==> src/rtl/ab_alu_datapath.sv <==
// ab_alu_datapath: 4-bit A/B register pair with a small ALU and a carry flag.
// A and B load from RAM, TMP, each other, or the ALU result. A is fanned out
// to three gated output buses.
// Optional feature: define ALU_SUB_EN to enable opcode 0100 (SUB A,B). Without
// it, 0100 decodes as an unknown opcode and no subtractor is built.
module ab_alu_datapath (
  input  logic       clk,
  input  logic       reset,
  input  logic [3:0] ram_in,
  input  logic [3:0] tmp_in,
  input  logic [3:0] opcode,
  input  logic       la_ram,
  input  logic       la_b,
  input  logic       lb_tmp,
  input  logic       eu,
  input  logic       e_atmp,
  input  logic       ea_ram,
  input  logic       ea_out,
  output logic [3:0] a_to_tmp,
  output logic [3:0] a_to_ram,
  output logic [3:0] a_to_out,
  output logic [3:0] a_q,
  output logic [3:0] b_q,
  output logic       carry
);

  typedef enum logic [3:0] {
    OP_ADD_AB = 4'b0010,
    OP_SUB_AB = 4'b0100,
    OP_ADD_AT = 4'b0101,
    OP_ADD_BA = 4'b0110
  } alu_op_e;

  logic [3:0] r_a;
  logic [3:0] r_b;
  logic       r_carry;

  logic [4:0] w_alu_res;
  logic       w_dst_a;
  logic       w_dst_b;
  logic       w_alu_a_wr;
  logic       w_alu_b_wr;
  logic       w_alu_c_wr;

  // Opcode decode and 5-bit ALU; bit 4 is carry for ADD and borrow for SUB
  always_comb begin
    w_alu_res = '0;
    w_dst_a   = 1'b0;
    w_dst_b   = 1'b0;
    case (opcode)
      OP_ADD_AB: begin
        w_alu_res = {1'b0, r_a} + {1'b0, r_b};
        w_dst_a   = 1'b1;
      end
`ifdef ALU_SUB_EN
      OP_SUB_AB: begin
        // 5-bit wrap puts the borrow in bit 4 exactly when A < B
        w_alu_res = {1'b0, r_a} - {1'b0, r_b};
        w_dst_a   = 1'b1;
      end
`endif
      OP_ADD_AT: begin
        w_alu_res = {1'b0, r_a} + {1'b0, tmp_in};
        w_dst_a   = 1'b1;
      end
      OP_ADD_BA: begin
        w_alu_res = {1'b0, r_b} + {1'b0, r_a};
        w_dst_b   = 1'b1;
      end
      default: begin
        w_alu_res = '0;
        w_dst_a   = 1'b0;
        w_dst_b   = 1'b0;
      end
    endcase
  end

  assign w_alu_a_wr = eu & w_dst_a;
  assign w_alu_b_wr = eu & w_dst_b;
  assign w_alu_c_wr = w_alu_a_wr | w_alu_b_wr;

  // A register: ALU result beats la_b, which beats la_ram
  always_ff @(posedge clk or posedge reset) begin
    if (reset) begin
      r_a <= '0;
    end else if (w_alu_a_wr) begin
      r_a <= w_alu_res[3:0];
    end else if (la_b) begin
      r_a <= r_b;
    end else if (la_ram) begin
      r_a <= ram_in;
    end
  end

  // B register: ALU result beats lb_tmp; with la_b this forms the A/B exchange
  always_ff @(posedge clk or posedge reset) begin
    if (reset) begin
      r_b <= '0;
    end else if (w_alu_b_wr) begin
      r_b <= w_alu_res[3:0];
    end else if (lb_tmp) begin
      r_b <= tmp_in;
    end
  end

  // Carry flag: only touched by a recognised arithmetic operation
  always_ff @(posedge clk or posedge reset) begin
    if (reset) begin
      r_carry <= 1'b0;
    end else if (w_alu_c_wr) begin
      r_carry <= w_alu_res[4];
    end
  end

  assign a_q      = r_a;
  assign b_q      = r_b;
  assign carry    = r_carry;
  assign a_to_tmp = e_atmp ? r_a : '0;
  assign a_to_ram = ea_ram ? r_a : '0;
  assign a_to_out = ea_out ? r_a : '0;

endmodule

==> config.mk <==
export PLATFORM = asap7
export DESIGN_NAME = ab_alu_datapath
export DESIGN_NICKNAME = d
export VERILOG_FILES = /design/src/rtl/ab_alu_datapath.sv
export SDC_FILE = /design/constraint.sdc
export NUM_CORES = 1
export LEC_CHECK = 0
export ABC_AREA = 1
export BUFFER_PORTS_ARGS = -buffer_cell BUFx2_ASAP7_75t_R
export CORE_UTILIZATION = 52
export CORNER = BC
export CTS_BUF_LIST = BUFx16f_ASAP7_75t_R
export DETAILED_ROUTE_END_ITERATION = 8
export GPL_TIMING_DRIVEN = 0
export PLACE_DENSITY = 0.79
export SYNTH_ARGS = -nofsm -noshare
export SYNTH_HDL_FRONTEND = slang
export SYNTH_SLANG_ARGS = --single-unit
==> constraint.sdc <==
# times in ps, capacitances in fF
create_clock -name clk -period 260 [get_ports clk]
set_input_delay 78 -clock clk [delete_from_list [all_inputs] [get_ports clk]]
set_output_delay 78 -clock clk [all_outputs]
set_load 1 [all_outputs]
==> asap7_excerpts/config.mk <==
# Excerpt of asap7/config.mk
# A value set with ?= is a default, which the design's own settings replace.
export DONT_USE_CELLS          = *x1p*_ASAP7* *xp*_ASAP7*
export DONT_USE_CELLS          += SDF* ICG*
export IO_PLACER_H             ?= M4
export IO_PLACER_V             ?= M5
export PLACE_DENSITY ?= 0.60
export MIN_ROUTING_LAYER       ?= M2
export MIN_CLK_ROUTING_LAYER   ?= M4
export MAX_ROUTING_LAYER       ?= M7
==> asap7_excerpts/tech.lef <==
# Excerpt of asap7/lef/asap7_tech_1x_201209.lef
LAYER M2
  TYPE ROUTING ;
  DIRECTION HORIZONTAL ;
  WIDTH 0.018 ;
  PITCH 0.045 0.036 ;
END M2
LAYER M3
  TYPE ROUTING ;
  DIRECTION VERTICAL ;
  PITCH 0.036 ;
  WIDTH 0.018 ;
END M3
LAYER M4
  TYPE ROUTING ;
  DIRECTION HORIZONTAL ;
  PITCH 0.048 ;
  WIDTH 0.024 ;
END M4
LAYER M5
  TYPE ROUTING ;
  DIRECTION VERTICAL ;
  PITCH 0.048 ;
  WIDTH 0.024 ;
END M5
LAYER M6
  TYPE ROUTING ;
  DIRECTION HORIZONTAL ;
  PITCH 0.064 ;
  WIDTH 0.032 ;
END M6
LAYER M7
  TYPE ROUTING ;
  DIRECTION VERTICAL ;
  PITCH 0.064 ;
  WIDTH 0.032 ;
  TYPE ROUTING ;
  DIRECTION VERTICAL ;
END M7
# Excerpt of asap7/lef/asap7sc7p5t_28_R_1x_220121a.lef
SITE asap7sc7p5t
  CLASS CORE ;
  SIZE 0.054 BY 0.270 ;
END asap7sc7p5t
==> asap7_excerpts/setRC.tcl <==
# Excerpt of asap7/setRC.tcl
# kohm/um and fF/um, for estimates until the routed wires are extracted.
set_layer_rc -layer M2 -resistance 4.62311E-02 -capacitance 1.84542E-01
set_layer_rc -layer M3 -resistance 3.63251E-02 -capacitance 1.53955E-01
set_layer_rc -layer M4 -resistance 2.03083E-02 -capacitance 1.89434E-01
set_layer_rc -layer M5 -resistance 1.93005E-02 -capacitance 1.71593E-01
set_layer_rc -layer M6 -resistance 1.18619E-02 -capacitance 1.76146E-01
set_layer_rc -layer M7 -resistance 1.25311E-02 -capacitance 1.47030E-01
set_wire_rc -signal -resistance 3.23151E-02 -capacitance 1.73323E-01
set_wire_rc -clock -resistance 5.13971E-02 -capacitance 1.44549E-01
==> asap7_excerpts/cells.lib <==
/* Parts of the Liberty data used for synthesis and timing (excerpt, values as in the source).
   Cells: for some kinds of gate, the type with the most instances after synthesis of the first run.
   Some cells of the worst setup path after synthesis of the first run are included. Some of that
   path's arcs have their delay table, with only the index points near the path's slews and loads.
   Where several tables fit an arc's edges, the slowest sets its delay; tables that set no delay on
   this path are left out. Further tables are examples, with their first few index points only.
   Units and nominal conditions, the same in each file, are given once. Other cells, attributes and
   tables are omitted. */
/* asap7/lib/NLDM/asap7sc7p5t_AO_RVT_FF_nldm_211120.lib.gz */
library (asap7sc7p5t_AO_RVT_FF_nldm_211120) {
  delay_model : table_lookup;
  capacitive_load_unit (1,ff);
  leakage_power_unit : "1pW";
  time_unit : "1ps";
  voltage_unit : "1V";
  input_threshold_pct_fall : 50;
  input_threshold_pct_rise : 50;
  nom_temperature : 0;
  nom_voltage : 0.77;
  output_threshold_pct_fall : 50;
  output_threshold_pct_rise : 50;
  slew_lower_threshold_pct_fall : 10;
  slew_lower_threshold_pct_rise : 10;
  slew_upper_threshold_pct_fall : 90;
  slew_upper_threshold_pct_rise : 90;
  operating_conditions (PVT_0P77V_0C) {
    process : 1;
    temperature : 0;
    voltage : 0.77;
  }
  cell (AOI21x1_ASAP7_75t_R) {
    area : 0.11664;
    leakage_power () {
      value : 80.7926;
    }
    pin (Y) {
      direction : output;
      function : "(!A1 * !B) + (!A2 * !B)";
    }
    pin (A1) {
      direction : input;
      capacitance : 1.23979;
    }
    pin (A2) {
      direction : input;
      capacitance : 1.08977;
    }
    pin (B) {
      direction : input;
      capacitance : 1.24162;
    }
  }
}
/* asap7/lib/NLDM/asap7sc7p5t_INVBUF_RVT_FF_nldm_220122.lib.gz */
library (asap7sc7p5t_INVBUF_RVT_FF_nldm_211120) {
  lu_table_template (delay_template_7x7_x1) {
    variable_1 : input_net_transition;
    variable_2 : total_output_net_capacitance;
  }
  cell (INVx1_ASAP7_75t_R) {
    area : 0.04374;
    leakage_power () {
      value : 32.6162;
    }
    pin (Y) {
      direction : output;
      function : "!A";
      timing () {
        related_pin : "A";
        timing_sense : negative_unate;
        timing_type : combinational;
        cell_rise (delay_template_7x7_x1) {
          index_1 ("20, 40");
          index_2 ("1.44, 2.88, 5.76");
          values ( \
            "11.5546, 16.0743, 23.6779", \
            "15.3862, 21.4407, 30.6086" \
          );
        }
      }
    }
    pin (A) {
      direction : input;
      capacitance : 0.683716;
    }
  }
}
/* asap7/lib/NLDM/asap7sc7p5t_OA_RVT_FF_nldm_211120.lib.gz */
library (asap7sc7p5t_OA_RVT_FF_nldm_211120) {
  power_lut_template (power_template_7x7_x1) {
    variable_1 : input_transition_time;
    variable_2 : total_output_net_capacitance;
  }
  cell (OAI21x1_ASAP7_75t_R) {
    area : 0.11664;
    leakage_power () {
      value : 91.5746;
    }
    pin (Y) {
      direction : output;
      function : "(!A1 * !A2) + (!B)";
      internal_power () {
        related_pin : "B";
        when : "(!A1 * A2)";
        rise_power (power_template_7x7_x1) {
          index_1 ("5, 10");
          index_2 ("0.72, 1.44");
          values ( \
            "0.448331, 0.457", \
            "0.437945, 0.443176" \
          );
        }
      }
    }
    pin (A1) {
      direction : input;
      capacitance : 1.23921;
    }
    pin (A2) {
      direction : input;
      capacitance : 1.07892;
    }
    pin (B) {
      direction : input;
      capacitance : 1.37889;
    }
  }
}
/* asap7/lib/NLDM/asap7sc7p5t_SIMPLE_RVT_FF_nldm_211120.lib.gz */
library (asap7sc7p5t_SIMPLE_RVT_FF_nldm_250407) {
  lu_table_template (delay_template_7x7) {
    variable_1 : input_net_transition;
    variable_2 : total_output_net_capacitance;
  }
  power_lut_template (power_template_7x7) {
    variable_1 : input_transition_time;
    variable_2 : total_output_net_capacitance;
  }
  cell (FAx1_ASAP7_75t_R) {
    area : 0.20412;
    pin (CON) {
      direction : output;
      function : "(!A * !B) + (!A * !CI) + (!B * !CI)";
      timing () {
        related_pin : "CI";
        timing_sense : negative_unate;
        timing_type : combinational;
        when : "(A * !B)";
        cell_fall (delay_template_7x7) {
          index_1 ("20, 40, 80");
          index_2 ("0.72, 1.44");
          values ( \
            "15.3452, 18.5059", \
            "19.2568, 23.4233", \
            "24.2047, 29.6151" \
          );
        }
      }
    }
    pin (SN) {
      direction : output;
      function : "(A * B * !CI) + (A * !B * CI) + (!A * B * CI) + (!A * !B * !CI)";
    }
    pin (A) {
      direction : input;
      capacitance : 2.04328;
    }
    pin (B) {
      direction : input;
      capacitance : 2.24198;
    }
    pin (CI) {
      direction : input;
      capacitance : 1.65129;
    }
  }
  cell (NAND2x2_ASAP7_75t_R) {
    area : 0.1458;
    pin (Y) {
      direction : output;
      function : "(!A) + (!B)";
      timing () {
        related_pin : "B";
        timing_sense : negative_unate;
        timing_type : combinational;
        cell_rise (delay_template_7x7) {
          index_1 ("5, 10");
          index_2 ("5.76, 11.52, 23.04");
          values ( \
            "12.4331, 20.1678, 35.4578", \
            "14.0515, 21.8378, 37.182" \
          );
        }
      }
    }
    pin (A) {
      direction : input;
      capacitance : 2.09909;
    }
    pin (B) {
      direction : input;
      capacitance : 2.22176;
    }
  }
  cell (NOR2x1_ASAP7_75t_R) {
    area : 0.08748;
    cell_leakage_power : 45.8729;
    leakage_power () {
      value : 45.8729;
    }
    pin (Y) {
      direction : output;
      function : "(!A * !B)";
      internal_power () {
        related_pin : "B";
        rise_power (power_template_7x7) {
          index_1 ("5, 10");
          index_2 ("0.72, 1.44");
          values ( \
            "0.582777, 0.596245", \
            "0.567803, 0.578972" \
          );
        }
      }
    }
    pin (A) {
      direction : input;
      capacitance : 1.08944;
    }
    pin (B) {
      direction : input;
      capacitance : 1.10419;
    }
  }
  cell (NOR3x1_ASAP7_75t_R) {
    area : 0.16038;
    pin (Y) {
      direction : output;
      function : "(!A * !B * !C)";
      timing () {
        related_pin : "B";
        timing_sense : negative_unate;
        timing_type : combinational;
        cell_fall (delay_template_7x7) {
          index_1 ("20, 40, 80");
          index_2 ("0.72, 1.44, 2.88");
          values ( \
            "12.4117, 14.5672, 18.2707", \
            "15.9457, 18.6904, 23.5015", \
            "20.7883, 24.4235, 30.5755" \
          );
        }
      }
    }
    pin (A) {
      direction : input;
      capacitance : 1.43523;
    }
    pin (B) {
      direction : input;
      capacitance : 1.39649;
    }
    pin (C) {
      direction : input;
      capacitance : 1.3572;
    }
  }
}
== The excerpt's cells in the synthesized netlist of the first run ==
{| class="wikitable"
|+ Cells by type
! library cell !! number !! total area (um^2)
|-
| NOR2x1 || 22 || 1.925
|-
| INVx1 || 22 || 0.962
|-
| OAI21x1 || 14 || 1.633
|-
| AOI21x1 || 12 || 1.400
|-
| NAND2x2 || 4 || 0.583
|-
| FAx1 || 1 || 0.204
|-
| NOR3x1 || 1 || 0.160
|-
| other types (19) || 69 || 9.390
|-
| all cells || 145 || 16.257
|}

== Worst setup path after synthesis of the first run, arc by arc ==
No wires, ideal clock.

* Kind: input-to-reg
* Input arrival: 78.0 ps

{| class="wikitable"
|+ Arcs
! library cell !! timing arc !! transitions !! slew at the input (ps) !! load (fF) !! arc delay (ps) !! output arrival (ps)
|-
| INVx2 || A -> Y || rise -> fall || 0.0 || 3.32 || 5.2 || 83.2
|-
| NAND2x2 || B -> Y || fall -> rise || 8.4 || 7.88 || 16.4 || 99.6
|-
| NOR3x1 || B -> Y || rise -> fall || 28.5 || 1.08 || 15.1 || 114.7
|-
| OAI21x1 || A2 -> Y || fall -> rise || 15.5 || 3.34 || 16.9 || 131.6
|-
| FAx1 || CI -> CON || rise -> fall || 26.1 || 0.68 || 16.4 || 148.0
|-
| INVx1 || A -> Y || fall -> rise || 21.4 || 1.85 || 13.2 || 161.2
|-
| AND3x1 || B -> Y || rise -> rise || 16.4 || 1.08 || 20.2 || 181.4
|-
| OAI21x1 || A2 -> Y || rise -> fall || 11.4 || 2.17 || 10.3 || 191.7
|-
| OAI21x1 || A2 -> Y || fall -> rise || 15.7 || 0.62 || 9.6 || 201.3
|}

* Arrival time: 201.3 ps
* Data required time: 244.8 ps
* Slack: 43.6 ps

==> Implementation_results.wiki, run 1 <==
{| class="wikitable"
! Metric !! Value
|-
| Run status || finished, final reports clean
|-
| Unrepaired setup endpoints after global routing || false
|-
| Category of the critical setup timing path || input port to flip-flop
|-
| Transition time at the pin with the least slew margin || 56.7 ps
|-
| End point of the critical path || b_q[1]
|-
| Final nets || 221
|-
| Insertion delay to the later sink of the worst-skew pair || 27 ps
|-
| Min-Delay Path Class || flip-flop to flip-flop
|-
| Total count of max-transition violations in the final report || 0
|-
| Num Clock Sinks || 9
|-
| Number of buffers added to fix hold violations after cts || 0
|-
| Total of cells resized after clock tree synthesis || 0
|-
| Largest net degree at the start of global routing || 10
|-
| Die outline area || 57.6 sq um
|-
| Start point of the worst hold path || carry
|-
| Number of detailed-routing iterations run before antenna repair || 2
|-
| Setup violators final || 0
|-
| Antenna-violating nets left || 0
|-
| Seq/Total Area, Yosys || 21.0%
|-
| Post-Route Skew || 0.698 ps
|-
| Type of destination of the critical path || flip-flop
|-
| Total of buffers placed on input and output ports || 41
|-
| Fmax || 4480 MHz
|-
| Final hold violation count || 0
|-
| #FFs+latches synth || 9
|-
| Reg-to-Reg Start || a_q[0]
|-
| Power per standard cell area || 14800 mW/mm^2
|-
| Clock edge transition at the registers on the reported setup and hold paths || 6 ps
|-
| Gr ovfl total || 0
|-
| Crit path launch type || input port
|-
| Setup Fix Bufs, Post-CTS || 0
|-
| Per-cell via count in the routed design || 5.87
|-
| Fin crit period || 223 ps
|-
| Number of unique standard cell types used by synthesis || 26
|-
| Die Width || 7.59 microns
|-
| Via count of the routed design || 1397
|-
| Required time at the worst-slack endpoint || 272 ps
|-
| Combined area of all synthesized cells || 16.3 sq um
|-
| CTS Root Buffer Type || BUFx16f_ASAP7_75t_R
|-
| Num rows || 20
|-
| Number of remaining DRC errors || 0
|-
| Share of final-layout standard cells stronger than drive strength 1 || 35.9%
|-
| DRT iter0 DRCs || 8
|-
| Area of placed instances || 20.8 sq um
|-
| Max-Cap Viols || 0
|-
| Initial standard-cell utilization of the core || 54.1%
|-
| Number of fill cells in the layout || 157
|-
| Overall power after layout || 0.322 mW
|-
| Total GRT Usage || 7.97%
|-
| Final std cell area, no fill || 21.8 sq um
|-
| Wire length after detailed routing || 360 microns
|-
| Synthesis-to-layout area growth || 33.9%
|-
| Core region area || 30.0 sq um
|-
| Placed wire-length estimate || 317 microns
|-
| Launching instance or port of the critical path || opcode[2]
|-
| Antenna diode count || 0
|-
| Leakage dissipation || 11.3 nW
|-
| Relative slew slack || 82.3%
|-
| TritonCTS buffer count || 3
|-
| Number of global-route vias before repair || 1370
|-
| Peak supply drop || 7320 uV
|-
| Total Neg Setup Slack || 0 ps
|-
| Wire length of the first global-routing pass || 603 microns
|-
| Height of the chip || 7.59 microns
|-
| Critical Path Fanout Max || 8
|-
| CTS tree || done
|-
| Post-DR wirelength/cell || 1.51 microns
|-
| Clk buf depth || 2
|-
| Share of the clock period used by the worst path || 85.9%
|-
| Ports placed on the boundary || 42
|-
| Mean instance size in the synthesized netlist || 0.112 sq um
|-
| Data arrival, critical path || 236 ps
|-
| Logic depth of the worst register-to-register path || 5
|-
| Yosys synthesis warning count || 1
|-
| Capturing point of the worst reg2reg path || b_q[1]
|-
| R2R Setup Slk || 76 ps
|-
| Mapped Cells || 145
|-
| H-tree level count || 1
|-
| Gpl congestion || 0.481
|}
==> power by group <==
part / leakage, nW / internal [mW] / switching, mW / total, mW
registers: 1.04 / 0.0522 / 0.00524 / 0.0574
logic: 9.29 / 0.0532 / 0.0771 / 0.130
clock network: 0.995 / 0.106 / 0.0285 / 0.134
==> placed cells by master (no fill, tap or decap), types with 2 or more instances in the layout <==
| cell | netlist | routed |
|---|---|---|
| AND3x1_ASAP7_75t_R | 9 | 9 |
| AO21x1_ASAP7_75t_R | 9 | 9 |
| AO21x2_ASAP7_75t_R | 2 | 2 |
| AOI21x1_ASAP7_75t_R | 12 | 12 |
| BUFx16f_ASAP7_75t_R | 0 | 3 |
| BUFx2_ASAP7_75t_R | 3 | 44 |
| DFFASRHQNx1_ASAP7_75t_R | 9 | 9 |
| INVx1_ASAP7_75t_R | 22 | 23 |
| INVx2_ASAP7_75t_R | 6 | 6 |
| INVx3_ASAP7_75t_R | 2 | 2 |
| NAND2x1_ASAP7_75t_R | 9 | 9 |
| NAND2x2_ASAP7_75t_R | 4 | 4 |
| NAND3x1_ASAP7_75t_R | 5 | 5 |
| NOR2x1_ASAP7_75t_R | 22 | 22 |
| NOR2x2_ASAP7_75t_R | 5 | 5 |
| OAI21x1_ASAP7_75t_R | 14 | 14 |
| OAI22x1_ASAP7_75t_R | 2 | 2 |
| TIEHIx1_ASAP7_75t_R | 1 | 9 |
==> per-layer routing <==
metal | wire length, microns | share of wire [%] | global-route usage, % | up-vias
M1 | - | - | - | 560
M2 | 124 | 34 | 16.2 | 727
M3 | 178 | 49 | 16.7 | 92
M4 | 44 | 12 | 2.92 | 18
M5 | 13 | 3.6 | 3.13 | 0
M6 | 0 | 0 | 0 | 0
M7 | 0 | 0 | 0 | -
==> worst max-delay path: stages <==
cell and delay, ps:
BUFx2_ASAP7_75t_R 17, INVx3_ASAP7_75t_R 8, NOR2x2_ASAP7_75t_R 20, AOI21x1_ASAP7_75t_R 14, OAI21x1_ASAP7_75t_R 19, FAx1_ASAP7_75t_R 49
AO221x1_ASAP7_75t_R 28
==> flip-flops by register name, summed over array words and instances, names as in the netlist <==
signal / count
a_q: 4
b_q: 4
carry: 1
==> through the flow <==
step / setup slack, ps / hold WS [ps] / utilization, % / cells
floorplan: 43.6 / 38.0 / - / 153
global placement: 11.0 / 38.8 / 69.1 / 234
detailed placement: 12.2 / 39.4 / 69.1 / 234
CTS: 37.3 / 39.6 / 72.5 / 238
global route: 32.3 / 41.2 / 72.5 / 238
finish: 36.6 / 39.7 / 72.5 / 238
==> area by class of cell <==
class / count / area (sq um) / area share, %
tie: 9 / 0.394 / 1.81
buffer: 4 / 0.306 / 1.41
clock buffer: 3 / 0.962 / 4.42
multi-input combinational: 101 / 11.0 / 50.7
inverter: 30 / 1.46 / 6.70
timing repair buffer: 41 / 2.99 / 13.7
sequential: 9 / 3.41 / 15.7
clock inverter: 1 / 0.0437 / 0.201
tap: 40 / 1.17 / 5.36
==> cell usage after synthesis <==
library cell	n	area, sq um
NOR2x1_ASAP7_75t_R	22	1.92
INVx2_ASAP7_75t_R	6	0.350
AO21x2_ASAP7_75t_R	2	0.204
AO221x1_ASAP7_75t_R	1	0.146
OA21x2_ASAP7_75t_R	1	0.102
INVx3_ASAP7_75t_R	2	0.146
OAI22x1_ASAP7_75t_R	2	0.292
AO21x1_ASAP7_75t_R	9	0.787
NAND3x1_ASAP7_75t_R	5	0.802
NAND2x2_ASAP7_75t_R	4	0.583
BUFx3_ASAP7_75t_R	1	0.0875
NOR2x2_ASAP7_75t_R	5	0.729
BUFx2_ASAP7_75t_R	3	0.219
AOI22x1_ASAP7_75t_R	1	0.146
AND3x1_ASAP7_75t_R	9	0.787
AOI21x1_ASAP7_75t_R	12	1.40
OA22x2_ASAP7_75t_R	1	0.146
NAND2x1_ASAP7_75t_R	9	0.787
INVx1_ASAP7_75t_R	22	0.962
FAx1_ASAP7_75t_R	1	0.204
DFFASRHQNx1_ASAP7_75t_R	9	3.41
NOR3x1_ASAP7_75t_R	1	0.160
OAI21x1_ASAP7_75t_R	14	1.63
AND3x2_ASAP7_75t_R	1	0.102
OR3x2_ASAP7_75t_R	1	0.102
TIEHIx1_ASAP7_75t_R	1	0.0437
==> worst min path at each step <==
stage                 end  cells past startpoint
floorplan           carry                      1
global placement    carry                      1
detailed placement  carry                      1
global route        carry                      1
finish              carry                      1
CTS                 carry                      1
==> logic make-up after synthesis <==
family	share of synthesized area [%]
AOI/OAI and AO/OA	29.9
and+or+nand+nor	36.8
adders and majority gates	1.26
DFF	21.0
buffers and inverters	10.9
other	0.269
Note: power is estimated with default switching activity, not from simulation.
==> inputs of run 2 (changes only) <==
--- a/config.mk
+++ b/config.mk
@@ -7,12 +7,12 @@
 export LEC_CHECK = 0
 export ABC_AREA = 1
 export BUFFER_PORTS_ARGS = -buffer_cell BUFx2_ASAP7_75t_R
-export CORE_UTILIZATION = 52
+export CORE_UTILIZATION = 25
 export CORNER = BC
 export CTS_BUF_LIST = BUFx16f_ASAP7_75t_R
 export DETAILED_ROUTE_END_ITERATION = 8
 export GPL_TIMING_DRIVEN = 0
-export PLACE_DENSITY = 0.79
+export PLACE_DENSITY = 0.44
 export SYNTH_ARGS = -nofsm -noshare
 export SYNTH_HDL_FRONTEND = slang
 export SYNTH_SLANG_ARGS = --single-unit
==> run 2 against run 1 <==
  * Via count shrank 3.0%
  * Count of clock-buffer cells in the layout is the same
  * Sequential share of layout area shrank 0.37 points
  * Flip-flop and latch count is the same
  * Combinational power is essentially flat
  * Worst hold slack is essentially flat
  * Fmax grew 0.93%
  * Core utilization shrank 37 points
  * Register-to-register slack lost 2 ps
  * Clock power is essentially flat
  * Non-clock buffer count is the same
  * Highest routed layer unchanged
==> Implementation_results.wiki, run 2 (synthesized netlist as in run 1, its figures left out) <==
{| class="wikitable"
! Metric !! Value
|-
| Wire length of the first global-routing pass || 615 microns (+2.0%)
|-
| Fmax || 4520 MHz (+0.93%)
|-
| Total of cells resized after clock tree synthesis || 0 (unchanged)
|-
| Number of fill cells in the layout || 317 (+100%)
|-
| Final hold violation count || 0 (unchanged)
|-
| Antenna diode count || 0 (unchanged)
|-
| Num rows || 29 (+45%)
|-
| Crit path launch type || input port
|-
| Final std cell area, no fill || 22.3 sq um (+2.4%)
|-
| Num Clock Sinks || 9 (unchanged)
|-
| Peak supply drop || 3060 uV (-58%)
|-
| Core region area || 62.6 sq um (+110%)
|-
| Transition time at the pin with the least slew margin || 58.2 ps (+1.46 ps)
|-
| Fin crit period || 221 ps (-2.06 ps)
|-
| Number of global-route vias before repair || 1356 (-1.0%)
|-
| Power per standard cell area || 14400 mW/mm^2 (-2.5%)
|-
| Gpl congestion || 0.521 (+8.3%)
|-
| Type of destination of the critical path || flip-flop
|-
| Setup Fix Bufs, Post-CTS || 0 (unchanged)
|-
| Sum of M4 wire segment lengths after detailed routing || 30 microns (-32%)
|-
| DP Cell Count || 252 (+7.7%)
|-
| Clock edge transition at the registers on the reported setup and hold paths || 6 ps (about the same)
|-
| Area of placed instances || 21.3 sq um (+2.5%)
|-
| Number of buffers added to fix hold violations after cts || 0 (unchanged)
|-
| Wire length after detailed routing || 381 microns (+5.8%)
|-
| Total GRT Usage || 4.79% (-3.2 points)
|-
| Total of buffers placed on input and output ports || 41 (unchanged)
|-
| Category of the critical setup timing path || input port to flip-flop
|-
| Gr ovfl total || 0 (unchanged)
|-
| Share of the clock period used by the worst path || 85.1% (-0.79 points)
|-
| Height of the chip || 10.1 microns (+33%)
|-
| Final nets || 221 (unchanged)
|-
| Leakage dissipation || 11.3 nW (unchanged)
|-
| Total Neg Setup Slack || 0 ps (unchanged)
|-
| H-tree level count || 1 (unchanged)
|-
| Detail Route M3 WL || 175 microns (-1.7%)
|-
| Data arrival, critical path || 234 ps (-2 ps)
|-
| Post-Route Skew || 0.976 ps (+0.278 ps)
|-
| Number of remaining DRC errors || 0 (unchanged)
|-
| Share of final-layout standard cells stronger than drive strength 1 || 35.9% (unchanged)
|-
| Die Width || 10.1 microns (+33%)
|-
| Per-cell via count in the routed design || 5.29 (-9.8%)
|-
| Largest net degree at the start of global routing || 10 (unchanged)
|-
| Non-filler instance count after layout || 256 (+7.6%)
|-
| CTS Root Buffer Type || BUFx16f_ASAP7_75t_R
|-
| Antenna-violating nets left || 0 (unchanged)
|-
| Placed wire-length estimate || 349 microns (+10%)
|-
| Overall power after layout || 0.321 mW (-0.16%)
|-
| TritonCTS buffer count || 3 (unchanged)
|-
| Unrepaired setup endpoints after global routing || false
|-
| CTS tree || done
|-
| Max-Cap Viols || 0 (unchanged)
|-
| Ports placed on the boundary || 42 (unchanged)
|-
| Critical Path Fanout Max || 8 (unchanged)
|-
| Worst Hold Depth || 1 (unchanged)
|-
| Min-Delay Path Class || flip-flop to flip-flop
|-
| Critical-path top delay cell || FAx1_ASAP7_75t_R
|-
| Run status || finished, final reports clean
|-
| Commonest non-fill, non-tap cell in the layout || BUFx2_ASAP7_75t_R
|-
| Die outline area || 101 sq um (+76%)
|-
| Via count of the routed design || 1355 (-3.0%)
|-
| Clk buf depth || 2 (unchanged)
|-
| Number of detailed-routing iterations run before antenna repair || 3 (+1)
|-
| Initial standard-cell utilization of the core || 26.0% (-28 points)
|-
| Setup violators final || 0 (unchanged)
|-
| M2 Wirelength || 151 microns (+22%)
|-
| Post-DR wirelength/cell || 1.49 microns (-1.6%)
|-
| Relative slew slack || 81.8% (-0.46 points)
|-
| Total count of max-transition violations in the final report || 0 (unchanged)
|-
| Required time at the worst-slack endpoint || 272 ps (about the same)
|-
| Highest cell delay on the worst timing path || 48 ps (about the same)
|-
| Insertion delay to the later sink of the worst-skew pair || 27 ps (about the same)
|-
| Highest-count cells in the layout ignoring fill and taps || BUFx2_ASAP7_75t_R (44), INVx1_ASAP7_75t_R (23), NOR2x1_ASAP7_75t_R (22), OAI21x1_ASAP7_75t_R (14), AOI21x1_ASAP7_75t_R (12)
|-
| Series of cell instances along the critical path || BUFx2 -> INVx3 -> NOR2x2 -> AOI21x1 -> OAI21x1 -> FAx1 -> AO221x1
|-
| Highest signal layer in the routed design || M5
|-
| Synthesis-to-layout area growth || 37.1%
|-
| Logic depth of the worst register-to-register path || 5 (unchanged)
|-
| DRT iter0 DRCs || 27 (+19)
|}
run 2: cell counts in the layout (fill, tap and decap cells not counted):
No cell type changed its count.
run 2: layout make-up:
class / instances / area [sq um] / area share, %
buffer: 4 / 0.306 / 1.37
clock buffer: 3 / 0.962 / 4.32
clock inverter: 1 / 0.0437 / 0.196
inverter: 30 / 1.46 / 6.54
multi-input combinational: 101 / 11.0 / 49.5
sequential: 9 / 3.41 / 15.3
tap: 58 / 1.69 / 7.59
tie: 9 / 0.394 / 1.77
timing repair buffer: 41 / 2.99 / 13.4
run 2: power breakdown:
part / switching, mW / internal, mW / leakage, nW / total [mW]
clock network: 0.0285 / 0.106 / 0.995 / 0.134
registers: 0.00515 / 0.0522 / 1.04 / 0.0573
logic: 0.0766 / 0.0532 / 9.29 / 0.130
run 2: through the flow:
step,util [%],setup WS (ps),hold slack (ps)
2_1_floorplan,-,43.6,38.0
3_3_place_gp,34.0,10.7,39.0
3_5_place_dp,34.0,10.1,39.2
4_1_cts,35.6,36.4,39.5
5_1_grt,35.6,29.7,40.4
6_report,35.6,38.7,39.7
run 2: final timing paths:
| check | from | to | slack, ps |
|---|---|---|---|
| setup reg to reg | a_q[0] | b_q[1] | 74 |
| min in group asynchronous | reset | a_q[3] | 62 |
| max in group asynchronous | reset | a_q[1] | 186 |
| setup / recovery | opcode[2] | b_q[1] | 39 |
| hold / removal | carry | carry | 40 |
| hold reg to reg | carry | carry | 40 |
run 2: routing by layer:
metal / track usage (%) / vias up
M1: - / 560
M5: 2.20 / 0
M7: 0 / -
M6: 0 / 0
M2: 10.2 / 710
M3: 9.47 / 64
M4: 1.42 / 21
run 2: critical path, delay by kind of cell:
kind            cells  cell delay (ps)
compound gates      3               62
simple gates        1               19
fa+ha+maj           1               48
buf+inv             2               24
==> inputs of run 3 (changes only) <==
--- a/config.mk
+++ b/config.mk
@@ -7,11 +7,13 @@
 export LEC_CHECK = 0
 export ABC_AREA = 1
 export BUFFER_PORTS_ARGS = -buffer_cell BUFx2_ASAP7_75t_R
+export CORE_ASPECT_RATIO = 1.75
 export CORE_UTILIZATION = 25
 export CORNER = BC
 export CTS_BUF_LIST = BUFx16f_ASAP7_75t_R
 export DETAILED_ROUTE_END_ITERATION = 8
 export GPL_TIMING_DRIVEN = 0
+export MAX_ROUTING_LAYER = M5
 export PLACE_DENSITY = 0.44
 export SYNTH_ARGS = -nofsm -noshare
 export SYNTH_HDL_FRONTEND = slang
==> run 3 against run 2 <==
  * Clock skew about the same
  * Clock power about the same
  * Wire length up 7.6%
  * Fmax down 2.2%
  * Sequential share of layout area down 0.39 points
  * Critical path depth unchanged
  * Global-route usage up 1.9 points
  * Sequential power about the same
  * Worst hold slack better by 0.10 ps
  * Core utilization up 0.30 points
  * Die area up 1.3%
  * Worst setup slack worse by 5.0 ps
==> Implementation_results.wiki, run 3 (synthesized netlist as in run 1, its figures left out) <==
{| class="wikitable"
! Metric !! Value
|-
| Gpl congestion || 0.503 (-3.4%)
|-
| Number of fill cells in the layout || 376 (+19%)
|-
| Setup Fix Bufs, Post-CTS || 0 (unchanged)
|-
| Wire length after detailed routing || 410 microns (+7.6%)
|-
| Gr ovfl total || 0 (unchanged)
|-
| Total of cells resized after clock tree synthesis || 0 (unchanged)
|-
| Clk buf depth || 2 (unchanged)
|-
| Clock edge transition at the registers on the reported setup and hold paths || 6 ps (about the same)
|-
| Max-Cap Viols || 0 (unchanged)
|-
| Core region area || 63.7 sq um (+1.8%)
|-
| Num Clock Sinks || 9 (unchanged)
|-
| Category of the critical setup timing path || input port to flip-flop
|-
| Final nets || 221 (unchanged)
|-
| Utilization after layout || 35.9% (+0.30 points)
|-
| Total count of max-transition violations in the final report || 0 (unchanged)
|-
| Power per standard cell area || 14100 mW/mm^2 (-2.4%)
|-
| Peak supply drop || 3230 uV (+5.4%)
|-
| Total Neg Setup Slack || 0 ps (unchanged)
|-
| Largest net degree at the start of global routing || 10 (unchanged)
|-
| Post-Route Skew || 0.942 ps (-0.0340 ps)
|-
| Data arrival, critical path || 239 ps (+5 ps)
|-
| Ports placed on the boundary || 42 (unchanged)
|-
| Number of detailed-routing iterations run before antenna repair || 2 (-1)
|-
| H-tree level count || 1 (unchanged)
|-
| Setup violators final || 0 (unchanged)
|-
| Total GRT Usage || 6.68% (+1.9 points)
|-
| CTS Root Buffer Type || BUFx16f_ASAP7_75t_R
|-
| Per-cell via count in the routed design || 4.90 (-7.5%)
|-
| Required time at the worst-slack endpoint || 272 ps (about the same)
|-
| TritonCTS buffer count || 3 (unchanged)
|-
| Run status || finished, final reports clean
|-
| Leakage dissipation || 11.3 nW (unchanged)
|-
| Transition time at the pin with the least slew margin || 58.8 ps (+0.608 ps)
|-
| Crit path launch type || input port
|-
| Antenna diode count || 0 (unchanged)
|-
| Overall power after layout || 0.322 mW (+0.16%)
|-
| Fmax || 4420 MHz (-2.2%)
|-
| Insertion delay to the later sink of the worst-skew pair || 27 ps (about the same)
|-
| Number of remaining DRC errors || 0 (unchanged)
|-
| Die outline area || 103 sq um (+1.3%)
|-
| Share of final-layout standard cells stronger than drive strength 1 || 35.9% (unchanged)
|-
| Critical Path Fanout Max || 8 (unchanged)
|-
| Number of buffers added to fix hold violations after cts || 0 (unchanged)
|-
| Share of the clock period used by the worst path || 87.0% (+1.9 points)
|-
| Relative slew slack || 81.6% (-0.19 points)
|-
| Post-DR wirelength/cell || 1.49 microns (-0.19%)
|-
| Final setup margin || 33.7 ps (-5.00 ps)
|-
| Initial standard-cell utilization of the core || 25.5% (-0.45 points)
|-
| Min-Delay Path Class || flip-flop to flip-flop
|-
| Wire length of the first global-routing pass || 656 microns (+6.7%)
|-
| Antenna-violating nets left || 0 (unchanged)
|-
| Placed wire-length estimate || 370 microns (+5.9%)
|-
| Die Width || 8.10 microns (-20%)
|-
| Total of buffers placed on input and output ports || 41 (unchanged)
|-
| Type of destination of the critical path || flip-flop
|-
| DRT iter0 DRCs || 2 (-93%)
|-
| Unrepaired setup endpoints after global routing || false
|-
| Fin crit period || 226 ps (+5.00 ps)
|-
| Synthesis-to-layout area growth || 40.7%
|-
| Highest-count cells in the layout ignoring fill and taps || BUFx2_ASAP7_75t_R (44), INVx1_ASAP7_75t_R (23), NOR2x1_ASAP7_75t_R (22), OAI21x1_ASAP7_75t_R (14), AOI21x1_ASAP7_75t_R (12)
|-
| CTS tree || done
|-
| Number of global-route vias before repair || 1398 (+3.1%)
|-
| Final hold violation count || 0 (unchanged)
|-
| Worst slack at placement || 3.94 ps (-6.20 ps)
|-
| Height of the chip || 12.7 microns (+26%)
|-
| Commonest non-fill, non-tap cell in the layout || BUFx2_ASAP7_75t_R
|-
| Num rows || 39 (+34%)
|-
| Via count of the routed design || 1352 (-0.22%)
|}
-- run 3: critical path, cell delays in order --
cell                 delay [ps]
BUFx2_ASAP7_75t_R            17
INVx3_ASAP7_75t_R             7
NOR2x2_ASAP7_75t_R           19
AOI21x1_ASAP7_75t_R          14
OAI21x1_ASAP7_75t_R          19
FAx1_ASAP7_75t_R             53
AO221x1_ASAP7_75t_R          28
-- run 3: worst paths after layout --
check	from	slack, ps	cells after the start	end
worst max-delay path	opcode[2]	34	7	b_q[1]
worst min-delay path	carry	40	1	carry
worst max register to register	a_q[0]	71	5	b_q[1]
worst min register to register	carry	40	1	carry
max in group asynchronous	reset	185	2	b_q[0]
min in group asynchronous	reset	63	2	a_q[3]
-- run 3: stage by stage --
step,cell area (sq um),hold slack [ps],cells
5_1_grt,22.9,40.6,276
2_1_floorplan,16.6,38.0,153
3_5_place_dp,21.9,39.4,272
3_3_place_gp,21.9,38.9,272
6_report,22.9,39.8,276
4_1_cts,22.9,39.6,276
-- run 3: final cells by class --
class / count / area [sq um] / share of cell area, %
Sequential cell: 9 / 3.41 / 14.9
Inverter: 30 / 1.46 / 6.37
Buffer: 4 / 0.306 / 1.34
Tap cell: 78 / 2.27 / 9.94
Timing Repair Buffer: 41 / 2.99 / 13.1
Tie cell: 9 / 0.394 / 1.72
Clock buffer: 3 / 0.962 / 4.21
Clock inverter: 1 / 0.0437 / 0.191
Multi-Input combinational cell: 101 / 11.0 / 48.2
-- run 3: report_power, final --
group	leakage, nW	switching, mW	total, mW	internal, mW
Clock	0.995	0.0287	0.134	0.106
Combinational	9.29	0.0769	0.130	0.0532
Sequential	1.04	0.00518	0.0573	0.0522
Total	11.3	0.111	0.322	0.211
-- run 3: metal layers --
layer	wire, microns	GRT usage, %	vias up
M1	-	-	560
M2	134	9.00	717
M3	241	12.4	48
M4	14	0.920	27
M5	19	2.16	0
M6	0	-	0
M7	0	-	-
